## src/rtl/pipe_defs.sv

```systemverilog
// Shared pipeline definitions: hazard FSM encodings, NOP instruction, register-zero id,
// and the bundled hazard control word used by the stall controller.
package pipe_defs;

  typedef enum logic {
    RUN    = 1'b0,
    MDWAIT = 1'b1
  } hz_state_e;

  localparam logic [31:0] NOP_INSTR = 32'h0000_0000;
  localparam int          REG_ZERO  = 0;
  localparam int          MDCNT_W   = 3;

  typedef struct packed {
    logic pc_write;
    logic ifid_write;
    logic ifid_flush;
    logic idex_flush;
    logic ex_hold;
    logic md_busy;
  } hz_ctrl_t;

  localparam hz_ctrl_t CTRL_PASS   = 6'b110000;
  localparam hz_ctrl_t CTRL_STALL  = 6'b000100;
  localparam hz_ctrl_t CTRL_FLUSH  = 6'b101100;
  localparam hz_ctrl_t CTRL_FREEZE = 6'b000011;

endpackage

```

## src/rtl/hazard_stall_ctrl_if.sv

```systemverilog
// Hazard controller bus: ID/EX and IF/ID hazard inputs plus the pipeline steering outputs.
interface hazard_stall_ctrl_if #(
  parameter int REG_W = 5
);
  logic             IDEXMemRead;
  logic [REG_W-1:0] IDEXRegRt;
  logic [REG_W-1:0] IFIDRegRs;
  logic [REG_W-1:0] IFIDRegRt;
  logic             IFIDUsesRt;
  logic             BranchTaken;
  logic             MDStart;
  logic             PCWrite;
  logic             IFIDWrite;
  logic             IFIDFlush;
  logic             IDEXFlush;
  logic             EXHold;
  logic             MDBusy;

  modport master (
    output IDEXMemRead, IDEXRegRt, IFIDRegRs, IFIDRegRt, IFIDUsesRt, BranchTaken, MDStart,
    input  PCWrite, IFIDWrite, IFIDFlush, IDEXFlush, EXHold, MDBusy
  );

  modport slave (
    input  IDEXMemRead, IDEXRegRt, IFIDRegRs, IFIDRegRt, IFIDUsesRt, BranchTaken, MDStart,
    output PCWrite, IFIDWrite, IFIDFlush, IDEXFlush, EXHold, MDBusy
  );
endinterface

```

## src/rtl/hazard_md_timer.sv

```systemverilog
// Loadable down-counter with zero flag; shared with the MUL/DIV unit for its latency sequencing.
module hazard_md_timer #(
  parameter int W = 3
) (
  input  logic         clk,
  input  logic         rst_n,
  input  logic         i_load,
  input  logic [W-1:0] i_load_val,
  input  logic         i_dec,
  output logic [W-1:0] o_cnt,
  output logic         o_zero
);
  logic [W-1:0] r_cnt;

  always_ff @(posedge clk or negedge rst_n) begin
    if (!rst_n)                     r_cnt <= '0;
    else if (i_load)                r_cnt <= i_load_val;
    else if (i_dec && r_cnt != '0)  r_cnt <= r_cnt - 1'b1;
  end

  assign o_cnt  = r_cnt;
  assign o_zero = (r_cnt == '0);
endmodule

```

## src/rtl/hazard_stall_ctrl.sv

```systemverilog
// Load-use / branch-flush / MUL-DIV freeze sequencer for the 5-stage core.
// Optional HAZARD_PERF_CNT_EN adds saturating stall/flush/MD-wait counters.
module hazard_stall_ctrl
  import pipe_defs::*;
#(
  parameter int MD_LATENCY = 4,
  parameter int REG_W      = 5
) (
  input  logic                 clk,
  input  logic                 rst_n,
  hazard_stall_ctrl_if.slave   hif
`ifdef HAZARD_PERF_CNT_EN
  ,
  output logic [31:0]          StallCycles,
  output logic [31:0]          FlushCount,
  output logic [31:0]          MDWaitCycles
`endif
);
  // The MDStart cycle is itself the first frozen cycle, so the timer only tracks the
  // MDWAIT cycles that follow: MD_LATENCY-2 of them, for MD_LATENCY-1 frozen in total.
  localparam logic [MDCNT_W-1:0] MD_LOAD  = MDCNT_W'(MD_LATENCY - 2);
  localparam bit                 MD_WAITS = (MD_LATENCY > 2);

  hz_state_e          r_state, w_nxt;
  hz_ctrl_t           w_ctl;
  logic               w_load, w_dec, w_zero, w_lu;
  logic [MDCNT_W-1:0] w_cnt;

  hazard_md_timer #(.W(MDCNT_W)) u_md_timer (
    .clk        (clk),
    .rst_n      (rst_n),
    .i_load     (w_load),
    .i_load_val (MD_LOAD),
    .i_dec      (w_dec),
    .o_cnt      (w_cnt),
    .o_zero     (w_zero)
  );

  assign w_lu = hif.IDEXMemRead && (hif.IDEXRegRt != REG_W'(REG_ZERO)) &&
                ((hif.IDEXRegRt == hif.IFIDRegRs) ||
                 (hif.IFIDUsesRt && hif.IDEXRegRt == hif.IFIDRegRt));

  always_ff @(posedge clk or negedge rst_n) begin
    if (!rst_n) r_state <= RUN;
    else        r_state <= w_nxt;
  end

  always_comb begin
    w_nxt  = r_state;
    w_ctl  = CTRL_PASS;
    w_load = 1'b0;
    w_dec  = 1'b0;
    case (r_state)
      RUN: begin
        // Branch first: anything younger in ID/EX (load consumer or MUL/DIV) is squashed.
        if (hif.BranchTaken) begin
          w_ctl = CTRL_FLUSH;
        end else if (hif.MDStart) begin
          w_ctl  = CTRL_FREEZE;
          w_load = 1'b1;
          w_nxt  = MD_WAITS ? MDWAIT : RUN;
        end else if (w_lu) begin
          w_ctl = CTRL_STALL;
        end
      end
      MDWAIT: begin
        w_dec = 1'b1;
        if (!w_zero)            w_ctl = CTRL_FREEZE;
        if (w_cnt <= 3'd1)      w_nxt = RUN;
      end
      default: w_nxt = RUN;
    endcase
  end

  assign hif.PCWrite   = w_ctl.pc_write;
  assign hif.IFIDWrite = w_ctl.ifid_write;
  assign hif.IFIDFlush = w_ctl.ifid_flush;
  assign hif.IDEXFlush = w_ctl.idex_flush;
  assign hif.EXHold    = w_ctl.ex_hold;
  assign hif.MDBusy    = w_ctl.md_busy;

`ifdef HAZARD_PERF_CNT_EN
  logic [31:0] r_stall, r_flush, r_mdwait;
  logic        w_flush_evt;

  assign w_flush_evt = (r_state == RUN) && hif.BranchTaken;

  always_ff @(posedge clk or negedge rst_n) begin
    if (!rst_n) begin
      r_stall  <= '0;
      r_flush  <= '0;
      r_mdwait <= '0;
    end else begin
      if (!w_ctl.pc_write && r_stall  != '1) r_stall  <= r_stall + 32'd1;
      if (w_flush_evt     && r_flush  != '1) r_flush  <= r_flush + 32'd1;
      if (w_ctl.ex_hold   && r_mdwait != '1) r_mdwait <= r_mdwait + 32'd1;
    end
  end

  assign StallCycles  = r_stall;
  assign FlushCount   = r_flush;
  assign MDWaitCycles = r_mdwait;
`endif
endmodule
```

## src/flat_wrapper.sv

```systemverilog
// flat-port wrapper written by rule: the top's interface ports become plain ports
module hazard_stall_ctrl_flat import pipe_defs::*;
#(
  parameter int MD_LATENCY = 4,
  parameter int REG_W      = 5
)
  (clk, rst_n, hif_IDEXMemRead, hif_IDEXRegRt, hif_IFIDRegRs, hif_IFIDRegRt, hif_IFIDUsesRt, hif_BranchTaken, hif_MDStart, hif_PCWrite, hif_IFIDWrite, hif_IFIDFlush, hif_IDEXFlush, hif_EXHold, hif_MDBusy);
  hazard_stall_ctrl_if #(.REG_W(REG_W)) hif_i ();
  input  logic clk;
  input  logic rst_n;
  input wire logic [$bits(hif_i.IDEXMemRead)-1:0] hif_IDEXMemRead;
  input wire logic [$bits(hif_i.IDEXRegRt)-1:0] hif_IDEXRegRt;
  input wire logic [$bits(hif_i.IFIDRegRs)-1:0] hif_IFIDRegRs;
  input wire logic [$bits(hif_i.IFIDRegRt)-1:0] hif_IFIDRegRt;
  input wire logic [$bits(hif_i.IFIDUsesRt)-1:0] hif_IFIDUsesRt;
  input wire logic [$bits(hif_i.BranchTaken)-1:0] hif_BranchTaken;
  input wire logic [$bits(hif_i.MDStart)-1:0] hif_MDStart;
  output wire logic [$bits(hif_i.PCWrite)-1:0] hif_PCWrite;
  output wire logic [$bits(hif_i.IFIDWrite)-1:0] hif_IFIDWrite;
  output wire logic [$bits(hif_i.IFIDFlush)-1:0] hif_IFIDFlush;
  output wire logic [$bits(hif_i.IDEXFlush)-1:0] hif_IDEXFlush;
  output wire logic [$bits(hif_i.EXHold)-1:0] hif_EXHold;
  output wire logic [$bits(hif_i.MDBusy)-1:0] hif_MDBusy;
  assign hif_i.IDEXMemRead = hif_IDEXMemRead;
  assign hif_i.IDEXRegRt = hif_IDEXRegRt;
  assign hif_i.IFIDRegRs = hif_IFIDRegRs;
  assign hif_i.IFIDRegRt = hif_IFIDRegRt;
  assign hif_i.IFIDUsesRt = hif_IFIDUsesRt;
  assign hif_i.BranchTaken = hif_BranchTaken;
  assign hif_i.MDStart = hif_MDStart;
  assign hif_PCWrite = hif_i.PCWrite;
  assign hif_IFIDWrite = hif_i.IFIDWrite;
  assign hif_IFIDFlush = hif_i.IFIDFlush;
  assign hif_IDEXFlush = hif_i.IDEXFlush;
  assign hif_EXHold = hif_i.EXHold;
  assign hif_MDBusy = hif_i.MDBusy;
  hazard_stall_ctrl #(.MD_LATENCY(MD_LATENCY), .REG_W(REG_W)) u_core (.clk(clk), .rst_n(rst_n), .hif(hif_i));
endmodule
```

## config.mk

```make
export PLATFORM = asap7
export DESIGN_NAME = hazard_stall_ctrl_flat
export DESIGN_NICKNAME = d
export VERILOG_FILES = /design/src/rtl/pipe_defs.sv /design/src/rtl/hazard_stall_ctrl_if.sv /design/src/rtl/hazard_md_timer.sv /design/src/rtl/hazard_stall_ctrl.sv /design/src/flat_wrapper.sv
export SDC_FILE = /design/constraint.sdc
export NUM_CORES = 1
export LEC_CHECK = 0
export ABC_CLOCK_PERIOD_IN_PS = 350
export BUFFER_PORTS_ARGS = -buffer_cell BUFx2_ASAP7_75t_R
export CAP_MARGIN = 20
export CORE_AREA = 1 1 5.1 5.3
export CORNER = TC
export DETAILED_ROUTE_END_ITERATION = 8
export DIE_AREA = 0 0 6.1 6.3
export PLACE_DENSITY = 0.81
export SKIP_LAST_GASP = 1
export SLEW_MARGIN = 10
export SYNTH_ARGS = -nofsm -noshare
export SYNTH_HDL_FRONTEND = slang
export SYNTH_SLANG_ARGS = --single-unit
export TNS_END_PERCENT = 100
```

## constraint.sdc

```tcl
# times in ps, capacitances in fF
create_clock -name clk -period 350 [get_ports clk]
set_input_delay 70 -clock clk [delete_from_list [all_inputs] [get_ports clk]]
set_output_delay 70 -clock clk [all_outputs]
set_load 3 [all_outputs]
```

## asap7_excerpts/config.mk

```make
# Excerpt of asap7/config.mk
# The design's config.mk overrides what is set with ?=.
export DONT_USE_CELLS          = *x1p*_ASAP7* *xp*_ASAP7*
export DONT_USE_CELLS          += SDF* ICG*
export IO_PLACER_H             ?= M4
export IO_PLACER_V             ?= M5
export PLACE_DENSITY ?= 0.60
export MIN_ROUTING_LAYER       ?= M2
export MIN_CLK_ROUTING_LAYER   ?= M4
export MAX_ROUTING_LAYER       ?= M7
```

## asap7_excerpts/tech.lef

```lef
# Excerpt of asap7/lef/asap7_tech_1x_201209.lef
LAYER M2
  TYPE ROUTING ;
  DIRECTION HORIZONTAL ;
  WIDTH 0.018 ;
  PITCH 0.045 0.036 ;
END M2
LAYER M3
  TYPE ROUTING ;
  DIRECTION VERTICAL ;
  PITCH 0.036 ;
  WIDTH 0.018 ;
END M3
LAYER M4
  TYPE ROUTING ;
  DIRECTION HORIZONTAL ;
  PITCH 0.048 ;
  WIDTH 0.024 ;
END M4
LAYER M5
  TYPE ROUTING ;
  DIRECTION VERTICAL ;
  PITCH 0.048 ;
  WIDTH 0.024 ;
END M5
LAYER M6
  TYPE ROUTING ;
  DIRECTION HORIZONTAL ;
  PITCH 0.064 ;
  WIDTH 0.032 ;
END M6
LAYER M7
  TYPE ROUTING ;
  DIRECTION VERTICAL ;
  PITCH 0.064 ;
  WIDTH 0.032 ;
  TYPE ROUTING ;
  DIRECTION VERTICAL ;
END M7
# Excerpt of asap7/lef/asap7sc7p5t_28_R_1x_220121a.lef
SITE asap7sc7p5t
  CLASS CORE ;
  SIZE 0.054 BY 0.270 ;
END asap7sc7p5t
```

## asap7_excerpts/setRC.tcl

```tcl
# Excerpt of asap7/setRC.tcl
# Resistance in kohm and capacitance in fF, per um of wire. Final timing uses extracted values instead.
set_layer_rc -layer M2 -resistance 4.62311E-02 -capacitance 1.84542E-01
set_layer_rc -layer M3 -resistance 3.63251E-02 -capacitance 1.53955E-01
set_layer_rc -layer M4 -resistance 2.03083E-02 -capacitance 1.89434E-01
set_layer_rc -layer M5 -resistance 1.93005E-02 -capacitance 1.71593E-01
set_layer_rc -layer M6 -resistance 1.18619E-02 -capacitance 1.76146E-01
set_layer_rc -layer M7 -resistance 1.25311E-02 -capacitance 1.47030E-01
set_wire_rc -signal -resistance 3.23151E-02 -capacitance 1.73323E-01
set_wire_rc -clock -resistance 5.13971E-02 -capacitance 1.44549E-01
```

## asap7_excerpts/cells.lib

```liberty
/* Excerpt of the cell library that the flow read, with its values unchanged. Cells: for some kinds
   of gate, the type with the most instances after synthesis (run 1). It also covers part of the
   worst setup path after synthesis (run 1). Some of that path's arcs have their delay table, with
   only the index points near the path's slews and loads. Where several tables fit an arc's edges,
   the slowest sets its delay; tables that set no delay on this path are left out. The other tables
   are samples, cut to their first index points. All files have the units and conditions of the
   first. Everything else is left out. */
/* asap7/lib/NLDM/asap7sc7p5t_AO_RVT_TT_nldm_211120.lib.gz */
library (asap7sc7p5t_AO_RVT_TT_nldm_211120) {
  delay_model : table_lookup;
  capacitive_load_unit (1,ff);
  leakage_power_unit : "1pW";
  time_unit : "1ps";
  voltage_unit : "1V";
  nom_temperature : 25;
  nom_voltage : 0.7;
  operating_conditions (PVT_0P7V_25C) {
    process : 1;
    temperature : 25;
    voltage : 0.7;
  }
  lu_table_template (delay_template_7x7_x1) {
    variable_1 : input_net_transition;
    variable_2 : total_output_net_capacitance;
  }
  cell (AO21x1_ASAP7_75t_R) {
    area : 0.08748;
    leakage_power () {
      value : 121.333;
    }
    pin (Y) {
      direction : output;
      function : "(A1 * A2) + (B)";
      max_capacitance : 46.08;
    }
    pin (A1) {
      direction : input;
      capacitance : 0.556025;
    }
    pin (A2) {
      direction : input;
      capacitance : 0.57002;
    }
    pin (B) {
      direction : input;
      capacitance : 0.570737;
    }
  }
  cell (AO21x2_ASAP7_75t_R) {
    area : 0.10206;
    pin (Y) {
      direction : output;
      function : "(A1 * A2) + (B)";
      max_capacitance : 92.16;
      timing () {
        related_pin : "A1";
        timing_sense : positive_unate;
        timing_type : combinational;
        cell_fall (delay_template_7x7_x1) {
          index_1 ("10, 20");
          index_2 ("2.88, 5.76");
          values ( \
            "29.1681, 34.9186", \
            "32.4551, 38.2093" \
          );
        }
      }
      timing () {
        related_pin : "A2";
        timing_sense : positive_unate;
        timing_type : combinational;
        cell_fall (delay_template_7x7_x1) {
          index_1 ("5, 10");
          index_2 ("1.44, 2.88");
          values ( \
            "23.5354, 26.9824", \
            "24.9563, 28.4278" \
          );
        }
      }
    }
    pin (A1) {
      direction : input;
      capacitance : 0.556339;
    }
    pin (A2) {
      direction : input;
      capacitance : 0.5718;
    }
    pin (B) {
      direction : input;
      capacitance : 0.572446;
    }
  }
}
/* asap7/lib/NLDM/asap7sc7p5t_INVBUF_RVT_TT_nldm_220122.lib.gz */
library (asap7sc7p5t_INVBUF_RVT_TT_nldm_211120) {
  cell (INVx1_ASAP7_75t_R) {
    area : 0.04374;
    leakage_power () {
      value : 51.1588;
    }
    pin (Y) {
      direction : output;
      function : "!A";
      max_capacitance : 46.08;
    }
    pin (A) {
      direction : input;
      capacitance : 0.619928;
    }
  }
}
/* asap7/lib/NLDM/asap7sc7p5t_SEQ_RVT_TT_nldm_220123.lib */
library (asap7sc7p5t_SEQ_RVT_TT_nldm_220123) {
  power_lut_template (passive_power_template_7x1) {
    variable_1 : input_transition_time;
  }
  cell (DFFASRHQNx1_ASAP7_75t_R) {
    area : 0.37908;
    leakage_power () {
      value : 288.555;
    }
    pin (QN) {
      direction : output;
      function : "IQN";
      max_capacitance : 46.08;
    }
    pin (CLK) {
      direction : input;
      capacitance : 0.462899;
      internal_power () {
        when : "(!D * !RESETN * !SETN * !QN)";
        rise_power (passive_power_template_7x1) {
          index_1 ("5, 10, 20");
          values ( \
            "0.267014, 0.264108, 0.259228" \
          );
        }
      }
    }
    pin (D) {
      direction : input;
      capacitance : 0.561679;
    }
    pin (RESETN) {
      direction : input;
      capacitance : 0.73979;
    }
    pin (SETN) {
      direction : input;
      capacitance : 1.07945;
    }
    ff (IQN,IQNN) {
      clear : "!SETN";
      clocked_on : "CLK";
      next_state : "!D";
      preset : "!RESETN";
    }
  }
}
/* asap7/lib/NLDM/asap7sc7p5t_SIMPLE_RVT_TT_nldm_211120.lib.gz */
library (asap7sc7p5t_SIMPLE_RVT_TT_nldm_211120) {
  lu_table_template (delay_template_7x7_x1) {
    variable_1 : input_net_transition;
    variable_2 : total_output_net_capacitance;
  }
  cell (AND2x2_ASAP7_75t_R) {
    area : 0.08748;
    pin (Y) {
      direction : output;
      function : "(A * B)";
      max_capacitance : 92.16;
      timing () {
        related_pin : "A";
        timing_sense : positive_unate;
        timing_type : combinational;
        cell_fall (delay_template_7x7_x1) {
          index_1 ("5, 10, 20");
          index_2 ("1.44, 2.88");
          values ( \
            "19.9919, 23.1239", \
            "21.725, 24.9537", \
            "25.4196, 28.5315" \
          );
        }
      }
    }
    pin (A) {
      direction : input;
      capacitance : 0.483326;
    }
    pin (B) {
      direction : input;
      capacitance : 0.526322;
    }
  }
  cell (AND3x1_ASAP7_75t_R) {
    area : 0.08748;
    leakage_power () {
      value : 100.76;
    }
    pin (Y) {
      direction : output;
      function : "(A * B * C)";
      max_capacitance : 46.08;
    }
    pin (A) {
      direction : input;
      capacitance : 0.589755;
    }
    pin (B) {
      direction : input;
      capacitance : 0.553015;
    }
    pin (C) {
      direction : input;
      capacitance : 0.55229;
    }
  }
  cell (XNOR2x1_ASAP7_75t_R) {
    area : 0.17496;
    leakage_power () {
      value : 232.348;
    }
    pin (Y) {
      direction : output;
      function : "(A * B) + (!A * !B)";
      max_capacitance : 46.08;
    }
    pin (A) {
      direction : input;
      capacitance : 1.51956;
    }
    pin (B) {
      direction : input;
      capacitance : 1.51635;
    }
  }
  cell (XNOR2x2_ASAP7_75t_R) {
    area : 0.16038;
    pin (Y) {
      direction : output;
      function : "(A * B) + (!A * !B)";
      max_capacitance : 92.16;
      timing () {
        related_pin : "B";
        timing_sense : negative_unate;
        timing_type : combinational;
        when : "!A";
        cell_fall (delay_template_7x7_x1) {
          index_1 ("5, 10, 20");
          index_2 ("1.44, 2.88, 5.76");
          values ( \
            "34.1295, 37.7838, 43.7251", \
            "35.6131, 39.2336, 45.1802", \
            "38.2382, 41.883, 47.8217" \
          );
        }
      }
    }
    pin (A) {
      direction : input;
      capacitance : 0.972655;
    }
    pin (B) {
      direction : input;
      capacitance : 0.940348;
    }
  }
}
```

# Use of the excerpt's cells after synthesis (run 1)
# synth_cell_usage
cell,count,total_area_um2
XNOR2x1,5,0.875
XNOR2x2,5,0.802
AND3x1,5,0.437
INVx1,5,0.219
DFFASRHQNx1,4,1.516
AO21x1,3,0.262
AO21x2,2,0.204
AND2x2,2,0.175
types not in the excerpt (16),20,2.158
total,51,6.648

# Worst setup path after synthesis (run 1), arc by arc
# No wires, ideal clock.
# synth_path_start
path_type,input -> output
input_arrival_ps,70.0
# synth_arcs
cell,pins,edges,in_slew_ps,load_fF,arc_delay_ps,t_out_ps
XNOR2x2,B -> Y,rise -> fall,0.0,0.47,30.2,100.2
AND2x2,A -> Y,fall -> fall,8.8,0.57,19.4,119.5
AO21x2,A2 -> Y,fall -> fall,7.2,2.61,27.0,146.5
AO21x2,A1 -> Y,fall -> fall,15.3,3.00,31.2,177.7
# synth_capture
t_arrival_ps,177.7
required_time_ps,280.0
slack_ps,102.3

==> metrics.csv, run 1 <==
metric,value,unit
place.port_buffers,26,
drtPass1Iterations,2,
initial_utilization,0.405,
cts_tree,built,
hold_viol,0,
ir_worst_vdd,3.47,mV
fillerInstances,95,
setup_tns,0,ps
final_util,0.586,
cp_slowest_cell,DFFASRHQNx1,
pre_cts_slack,56.7,ps
nNetsFinal,104,
drc,0,
fin_skew,1.12,ps
rsz0062_at_grt,no,
area_growth,44.5,%
yosysTopAreaCell,DFFASRHQNx1,
grt_pass1_wl,219,um
period_share,0.891,
drive_above_1_share,0.556,
tightest_slew,79.3,ps
synth.top_cells.by_count,"AND3x1 (5), INVx1 (5), XNOR2x1 (5), XNOR2x2 (5), DFFASRHQNx1 (4)",
synth_top_area_share,0.228,
stdcell_area,9.61,sq um
viasPerCell,4.95,
cap_violations,0,
num_rows,15,
yosys_warnings,1,
drt-wirelength-per-cell,1.17,um
hpwl,120,um
critPathArrivalTime,242,ps
grt_max_degree,10,
path_class,flop to primary output,
min_period,312,ps
chipHeight,6.30,um
setup_violations,0,
avgSynthCellArea,0.130,sq um
die-width,6.10,um
cp.required,280,ps
grt_pass1_vias,615,
slew_viol_final,0,
synthArstFlopShare,1.00,
clk_latency,34,ps
setup_ws,38.1,ps
outcome,finished clean,
root_buffer,BUFx2,
slew_headroom,0.752,
synthCells,51,
worst_path_dominant_cell_family,flip-flops,
multi_input_area,4.65,sq um
path_max_fanout,9,
placed_area,9.39,sq um
initialDrtViolationCount,7,
coreArea,16.4,sq um
overflow,0,
path_clk_slew,9,ps
wl,130,um
die_area,38.4,sq um
synth.distinct_cells,24,
synthFlopType,DFFASRHQNx1,
power_leakage,6.54,nW
hp-class,input port to asynchronous set/reset pin,
gp_congestion,0.503,
cts_made_buffers,3,
cts_max_level,1,
cp-start-kind,flop,
powerDensity,11700,mW/mm^2
ys_seq_area_frac,0.228,
syn_area,6.65,sq um
synth_area_leaders,"DFFASRHQNx1 (23%), XNOR2x1 (13%), XNOR2x2 (12%)",
clockBufferDepth,2,
cts_setup_buffers,0,
cp_num_buf_inv,2,
synth-seq-cells,4,
io_pins,27,
fmax,3210,MHz
post_cts_resize_count,0,
postCtsHoldBufs,0,
ant_nets,0,
critPathCaptureType,primary output,
antenna_cells,0,
grtUsageTotal,0.0457,
slowest_delay,87,ps
cts_sinks,4,
regArea,1.52,sq um
vias,549,
crit_chain,INVx2 > OR3x1 > OA22x2 > OAI21x1 > BUFx2,
[per-stage QoR]
stage,hold WS [ps],instances,power [W]
after floorplan,48.8,54,0.0000828
after global placement,64.8,108,0.0000982
after detailed placement,64.7,108,0.0000990
after CTS,27.2,111,0.000113
after global routing,26.9,111,0.000116
final,27.6,111,0.000112
[placed cells by master, fill, tap and decap left out, drive strengths merged, types with 2 or more instances in the layout]
cell type / instances
AND2: 2
AND3: 5
AO21: 5
BUF: 29
DFFASRHQN: 4
INV: 6
OA21: 2
OAI21: 2
OR3: 3
TIEHI: 4
XNOR2: 10
[layout make-up]
| type | count | share of cell area |
|---|---|---|
| repair buffers | 26 | 0.197 |
| multi-input cells | 38 | 0.484 |
| inverters | 6 | 0.0288 |
| clock buffers | 3 | 0.0228 |
| tie cells | 4 | 0.0182 |
| flip-flops and latches | 4 | 0.158 |
| well taps | 30 | 0.0910 |
[final timing paths]
| kind | slack [ps] | start | to | cells after the start |
|---|---|---|---|---|
| setup / recovery | 38 | u_core.r_state$_DFF_PN0_ | hif_IFIDWrite | 5 |
| hold / removal | 28 | rst_n | u_core.u_md_timer.o_cnt[2]$_DFFE_PN0P_ | 1 |
| setup reg to reg | 158 | u_core.r_state$_DFF_PN0_ | u_core.u_md_timer.o_cnt[1]$_DFFE_PN0P_ | 3 |
| hold reg to reg | 82 | u_core.u_md_timer.o_cnt[1]$_DFFE_PN0P_ | u_core.u_md_timer.o_cnt[1]$_DFFE_PN0P_ | 2 |
| max in group asynchronous | 308 | rst_n | u_core.r_state$_DFF_PN0_ | 1 |
| min in group clk | 77 | hif_MDStart | u_core.r_state$_DFF_PN0_ | 3 |
[metal layers]
layer  global-route usage  wire length [um]
M2                 0.0691                36
M5                 0.0479                16
M7                      0                 0
M3                 0.0879                63
M4                 0.0206                14
M6                      0                 0
[where the power goes]
group | internal, W | switching, W | total [W]
Clock | 0.00000860 | 0.00000511 | 0.0000137
Sequential | 0.0000192 | 0.00000972 | 0.0000289
Combinational | 0.0000357 | 0.0000336 | 0.0000693
Total | 0.0000636 | 0.0000484 | 0.000112
[state kept, by name, indices dropped and copies added (netlist names)]
register / flops
u_core.u_md_timer.o_cnt: 3
u_core.r_state: 1
[cell families (layout without fill, tap and decap cells)]
logic type / after synthesis / count (layout) / synth area share
simple gates: 15 / 15 / 0.232
compound gates: 13 / 13 / 0.215
xor+xnor: 10 / 10 / 0.252
buf+inv: 8 / 35 / 0.0658
flops: 4 / 4 / 0.228
other cells: 1 / 4 / 0.00658
(Power assumes the default switching activity.)
==> inputs of run 2 (changes only) <==
--- a/config.mk
+++ b/config.mk
@@ -16,3 +16,3 @@
 export SKIP_LAST_GASP = 1
-export SLEW_MARGIN = 10
+export SLEW_MARGIN = 20
 export SYNTH_ARGS = -nofsm -noshare
==> constraint.sdc (replaced) <==
# times in ps, capacitances in fF
create_clock -name clk -period 350 [get_ports clk]
set_input_delay 87.5 -clock clk [delete_from_list [all_inputs] [get_ports clk]]
set_output_delay 87.5 -clock clk [all_outputs]
set_load 3 [all_outputs]
==> run 2 against run 1 <==
  * Worst hold slack improved by 17 ps
  * Critical path type unchanged
  * First-iteration DRC count fell by 43%
  * Total power fell by 0.10%
  * Critical endpoint unchanged
  * Via count fell by 0.73%
==> metrics.csv, run 2 (same netlist as run 1, synthesis figures left out) <==
metric,value,unit,change
busiest_layer,M3,,unchanged
p_switching,0.0000483,W,was 0.0000484 W
path_class,flop to primary output,,unchanged
drc,0,,unchanged
fin_skew,1.31,ps,was 1.12 ps
worst_hold_slack,44.8,ps,was 27.6 ps
cts_max_level,1,,unchanged
postCtsHoldBufs,0,,unchanged
mostFrequentLayoutCells,"BUFx2 (29), XNOR2x2 (5), XNOR2x1 (5), INVx1 (5), AND3x1 (5)",,unchanged
area_growth,44.5,%,unchanged
fillerInstances,97,,was 95
coreArea,16.4,sq um,unchanged
final_common_cell,BUFx2,,unchanged
regArea,1.52,sq um,unchanged
post_cts_resize_count,0,,unchanged
powerDensity,11600,mW/mm^2,was 11700 mW/mm^2
path_max_fanout,9,,unchanged
m4_usage,0.0161,,was 0.0206
hpwl,124,um,was 120 um
pre_cts_slack,21.5,ps,was 56.7 ps
wl,132,um,was 130 um
multi_input_area,4.65,sq um,unchanged
seqPwrFrac,0.256,,was 0.258
place.port_buffers,26,,unchanged
setup_ws,21.2,ps,was 38.1 ps
setup_violations,0,,unchanged
min_period,329,ps,was 312 ps
grt_max_degree,10,,unchanged
critPathArrivalTime,241,ps,was 242 ps
critical_path.startpoint,u_core.r_state$_DFF_PN0_,,unchanged
vias,545,,was 549
r2r-end,u_core.u_md_timer.o_cnt[1]$_DFFE_PN0P_,,unchanged
gp_congestion,0.501,,was 0.503
grtUsagem2,0.0691,,unchanged
clockBufferDepth,2,,unchanged
finalPower,0.000112,W,about the same
slowest_delay,86,ps,was 87 ps
grt_pass1_vias,611,,was 615
drtPass1Iterations,2,,unchanged
viasPerCell,4.91,,was 4.95
cp-start-kind,flop,,unchanged
rsz0062_at_grt,no,,unchanged
drive_above_1_share,0.556,,unchanged
slew_headroom,0.757,,was 0.752
die_area,38.4,sq um,unchanged
cts_made_buffers,3,,unchanged
root_buffer,BUFx2,,unchanged
cp.required,263,ps,was 280 ps
pwr-share-clk,0.124,,was 0.122
setup_tns,0,ps,unchanged
io_pins,27,,unchanged
ir_worst_vdd,3.54,mV,was 3.47 mV
cts_sinks,4,,unchanged
slew_viol_final,0,,unchanged
drt-wirelength-per-cell,1.19,um,was 1.17 um
ant_nets,0,,unchanged
chipHeight,6.30,um,unchanged
use_m3,0.0919,,was 0.0879
stdcell_area,9.61,sq um,unchanged
cts_setup_buffers,0,,unchanged
cap_violations,0,,unchanged
worstSetupPathDepth,5,,unchanged
nNetsFinal,104,,unchanged
pwr-share-comb,0.620,,was 0.619
worst_path_dominant_cell_family,flip-flops,,unchanged
path_clk_slew,10,ps,was 9 ps
cts_tree,built,,unchanged
cp_slowest_cell,DFFASRHQNx1,,unchanged
critPathCaptureType,primary output,,unchanged
fmax,3040,MHz,was 3210 MHz
hold_viol,0,,unchanged
period_share,0.939,,was 0.891
crit_chain,INVx2 > OR3x1 > OA22x2 > OAI21x1 > BUFx2,,unchanged
clk_latency,34,ps,about the same
placed_area,9.39,sq um,unchanged
switching_share,0.432,,about the same
die-width,6.10,um,unchanged
reg2reg_setup_slack,160,ps,was 158 ps
hp-class,input port to asynchronous set/reset pin,,unchanged
cp_num_buf_inv,2,,unchanged
p_int,0.0000635,W,was 0.0000636 W
initial_utilization,0.405,,unchanged
outcome,finished clean,,unchanged
antenna_cells,0,,unchanged
num_rows,15,,unchanged
tightest_slew,77.8,ps,was 79.3 ps
grtUsageTotal,0.0470,,was 0.0457
reg2regPathDepth,3,,unchanged
worstReg2RegStart,u_core.r_state$_DFF_PN0_,,unchanged
initialDrtViolationCount,4,,was 7
largest_reg_flops,3,,unchanged
crit_end,hif_IFIDWrite,,unchanged
power_leakage,6.54,nW,unchanged
grt_pass1_wl,224,um,was 219 um
overflow,0,,unchanged
## run 2: cell counts in the layout (fill, tap and decap cells not counted)
Identical to the previous run, type by type.
## run 2: final cells by class
type | count | share of cell area
tie cells | 4 | 0.0182
flip-flops and latches | 4 | 0.158
multi-input cells | 38 | 0.484
inverters | 6 | 0.0288
repair buffers | 26 | 0.197
well taps | 30 | 0.0910
clock buffers | 3 | 0.0228
## run 2: power by group through the flow
stage          logic (W)  registers [W]  clock network [W]
2_1_floorplan  0.0000589      0.0000239                  0
3_3_place_gp   0.0000692      0.0000290                  0
3_5_place_dp   0.0000698      0.0000290                  0
4_1_cts        0.0000699      0.0000288          0.0000141
5_1_grt        0.0000723      0.0000296          0.0000144
6_report       0.0000693      0.0000286          0.0000139
## run 2: worst register-to-register path: stages, from the launching register on
cell and delay (ps):
DFFASRHQNx1 87, OR3x1 49, OAI22x1 17, AO21x1 19
## run 2: worst min path at each step
stage | from | to | slack (ps) | cells past startpoint
after floorplan | rst_n | u_core.r_state$_DFF_PN0_ | 66 | 0
after global placement | u_core.u_md_timer.o_cnt[1]$_DFFE_PN0P_ | u_core.u_md_timer.o_cnt[1]$_DFFE_PN0P_ | 82 | 2
after detailed placement | u_core.u_md_timer.o_cnt[1]$_DFFE_PN0P_ | u_core.u_md_timer.o_cnt[1]$_DFFE_PN0P_ | 82 | 2
after CTS | rst_n | u_core.u_md_timer.o_cnt[1]$_DFFE_PN0P_ | 45 | 1
after global routing | rst_n | u_core.u_md_timer.o_cnt[1]$_DFFE_PN0P_ | 44 | 1
final | rst_n | u_core.u_md_timer.o_cnt[1]$_DFFE_PN0P_ | 45 | 1
## run 2: metrics by stage
step,instances,utilization
6_report,111,0.586
5_1_grt,111,0.586
4_1_cts,111,0.586
3_5_place_dp,108,0.572
3_3_place_gp,108,0.572
2_1_floorplan,54,-
## run 2: routing by layer
layer  up-vias  wire length (um)
M7           -                 0
M6           0                 0
M5           0                17
M4          17                14
M3          37                66
M2         267                33
M1         224                 -
==> inputs of run 3 (changes only) <==
CELL_PAD_IN_SITES_DETAIL_PLACEMENT = 0   (was default)
CELL_PAD_IN_SITES_GLOBAL_PLACEMENT = 1   (was default)
CORE_AREA = default   (was 1 1 5.1 5.3)
CORE_MARGIN = 1   (was default)
CORE_UTILIZATION = 36   (was default)
DIE_AREA = default   (was 0 0 6.1 6.3)
PLACE_DENSITY = 0.93   (was 0.81)
SLEW_MARGIN = 5   (was 20)
==> run 3 against run 2 <==
  * Clock skew is 0.083 ps higher
  * Non-clock buffer count unchanged
  * Via count up 7.2%
  * Final area did not move
  * Critical path type unchanged
  * Largest power group unchanged
  * Sequential power is 2% higher
  * Die area up 3.2%
  * Combinational power hardly changed
  * Register-to-register slack got worse by 3 ps
  * Sequential cell count is the same
  * Largest cell class unchanged
  * Fmax decreased by 0.48%
  * Clock-buffer cell count unchanged
==> metrics.csv, run 3 (same netlist as run 1, synthesis figures left out) <==
metric,value,unit,change
coreArea,17.3,sq um,was 16.4 sq um
initial_utilization,0.385,,was 0.405
largest_reg_flops,3,,unchanged
cap_violations,0,,unchanged
drt-wirelength-per-cell,1.20,um,was 1.19 um
slew_viol_final,0,,unchanged
stdcell_area,9.61,sq um,unchanged
grt_pass1_wl,229,um,was 224 um
r2r-end,u_core.u_md_timer.o_cnt[1]$_DFFE_PN0P_,,unchanged
gp_congestion,0.492,,was 0.501
hold_viol,0,,unchanged
drive_above_1_share,0.556,,unchanged
reg2reg_setup_slack,157,ps,was 160 ps
root_buffer,BUFx2,,unchanged
rsz0062_at_grt,no,,unchanged
antenna_cells,0,,unchanged
slew_headroom,0.747,,was 0.757
regArea,1.52,sq um,unchanged
overflow,0,,unchanged
path_clk_slew,9,ps,was 10 ps
p_switching,0.0000485,W,was 0.0000483 W
cp-start-kind,flop,,unchanged
min_period,330,ps,was 329 ps
postCtsHoldBufs,0,,unchanged
finalPower,0.000112,W,about the same
vias,584,,was 545
path_max_fanout,9,,unchanged
cts_made_buffers,3,,unchanged
fmax,3030,MHz,was 3040 MHz
io_pins,27,,unchanged
die_area,39.7,sq um,was 38.4 sq um
setup_violations,0,,unchanged
critPathArrivalTime,243,ps,was 241 ps
area_growth,44.5,%,unchanged
cp.required,263,ps,about the same
cts_setup_buffers,0,,unchanged
worstReg2RegStart,u_core.r_state$_DFF_PN0_,,unchanged
setup_tns,0,ps,unchanged
wl,133,um,was 132 um
drc,0,,unchanged
pwr-share-comb,0.617,,was 0.620
pwr-share-clk,0.122,,was 0.124
switching_share,0.433,,was 0.432
cts_max_level,1,,unchanged
tightest_slew,80.9,ps,was 77.8 ps
clk_latency,34,ps,about the same
grt_max_degree,10,,unchanged
chipHeight,6.30,um,about the same
hp-class,input port to asynchronous set/reset pin,,unchanged
reg2regPathDepth,3,,unchanged
grt_pass1_vias,590,,was 611
num_rows,15,,unchanged
p_int,0.0000636,W,was 0.0000635 W
placed_area,9.39,sq um,unchanged
grtUsageTotal,0.0442,,was 0.0470
hpwl,118,um,was 124 um
mostFrequentLayoutCells,"BUFx2 (29), XNOR2x2 (5), XNOR2x1 (5), INVx1 (5), AND3x1 (5)",,unchanged
initialDrtViolationCount,18,,was 4
outcome,finished clean,,unchanged
multi_input_area,4.65,sq um,unchanged
nNetsFinal,104,,unchanged
clockBufferDepth,2,,unchanged
viasPerCell,5.26,,was 4.91
place.port_buffers,26,,unchanged
cts_tree,built,,unchanged
powerDensity,11700,mW/mm^2,was 11600 mW/mm^2
ir_worst_vdd,3.31,mV,was 3.54 mV
power_leakage,6.54,nW,unchanged
seqPwrFrac,0.261,,was 0.256
fin_skew,1.40,ps,was 1.31 ps
cts_sinks,4,,unchanged
post_cts_resize_count,0,,unchanged
period_share,0.944,,was 0.939
final_common_cell,BUFx2,,unchanged
ant_nets,0,,unchanged
path_class,flop to primary output,,unchanged
critPathCaptureType,primary output,,unchanged
drtPass1Iterations,2,,unchanged
die-width,6.30,um,was 6.10 um
fillerInstances,98,,was 97
[run 3: cell counts in the layout (fill, tap and decap cells not counted)]
No cell type changed its count.
[run 3: how the worst max path moves through the flow]
| stage | startpoint | endpoint | slack (ps) | cells after the start |
|---|---|---|---|---|
| 2_1_floorplan | hif_IFIDRegRt[4] | hif_IDEXFlush | 67 | 4 |
| 3_3_place_gp | hif_IDEXRegRt[2] | hif_IDEXFlush | 22 | 6 |
| 3_5_place_dp | hif_IDEXRegRt[4] | hif_IDEXFlush | 21 | 6 |
| 4_1_cts | u_core.r_state$_DFF_PN0_ | hif_IFIDWrite | 20 | 5 |
| 5_1_grt | u_core.r_state$_DFF_PN0_ | hif_IFIDWrite | 10 | 5 |
| 6_report | u_core.r_state$_DFF_PN0_ | hif_IFIDWrite | 20 | 5 |
[run 3: layer usage]
| metal | track usage | wire length [um] | vias up |
|---|---|---|---|
| M1 | - | - | 225 |
| M2 | 0.0779 | 44 | 304 |
| M3 | 0.0797 | 60 | 36 |
| M4 | 0.0206 | 11 | 17 |
| M5 | 0.0411 | 17 | 2 |
| M6 | 0 | 0 | 0 |
| M7 | 0 | 0 | - |
[run 3: power groups by stage]
stage               registers (W)   logic, W  clock network, W
floorplan               0.0000239  0.0000589                 0
global placement        0.0000293  0.0000693                 0
detailed placement      0.0000292  0.0000696                 0
CTS                     0.0000290  0.0000697         0.0000138
global route            0.0000296  0.0000726         0.0000146
finish                  0.0000293  0.0000692         0.0000136
[run 3: final cells by class]
class                      instances  share of cell area
tie                                4              0.0182
inverter                           6              0.0288
clock buffer                       3              0.0228
timing repair buffer              26               0.197
multi-input combinational         38               0.484
tap                               30              0.0910
sequential                         4               0.158
[run 3: critical path, cell delays in order (launching register included)]
cell and delay (ps):
DFFASRHQNx1 87, INVx2 23, OR3x1 36, OA22x2 30
OAI21x1 8, BUFx2 24
[run 3: through the flow]
| step | hold WS [ps] | instances | worst slack [ps] | utilization |
|---|---|---|---|---|
| global placement | 82.2 | 108 | 22.1 | 0.543 |
| finish | 45.1 | 111 | 19.6 | 0.556 |
| CTS | 44.9 | 111 | 20.2 | 0.556 |
| global route | 44.2 | 111 | 10.3 | 0.556 |
| detailed placement | 82.2 | 108 | 21.4 | 0.543 |
| floorplan | 66.3 | 54 | 67.3 | - |
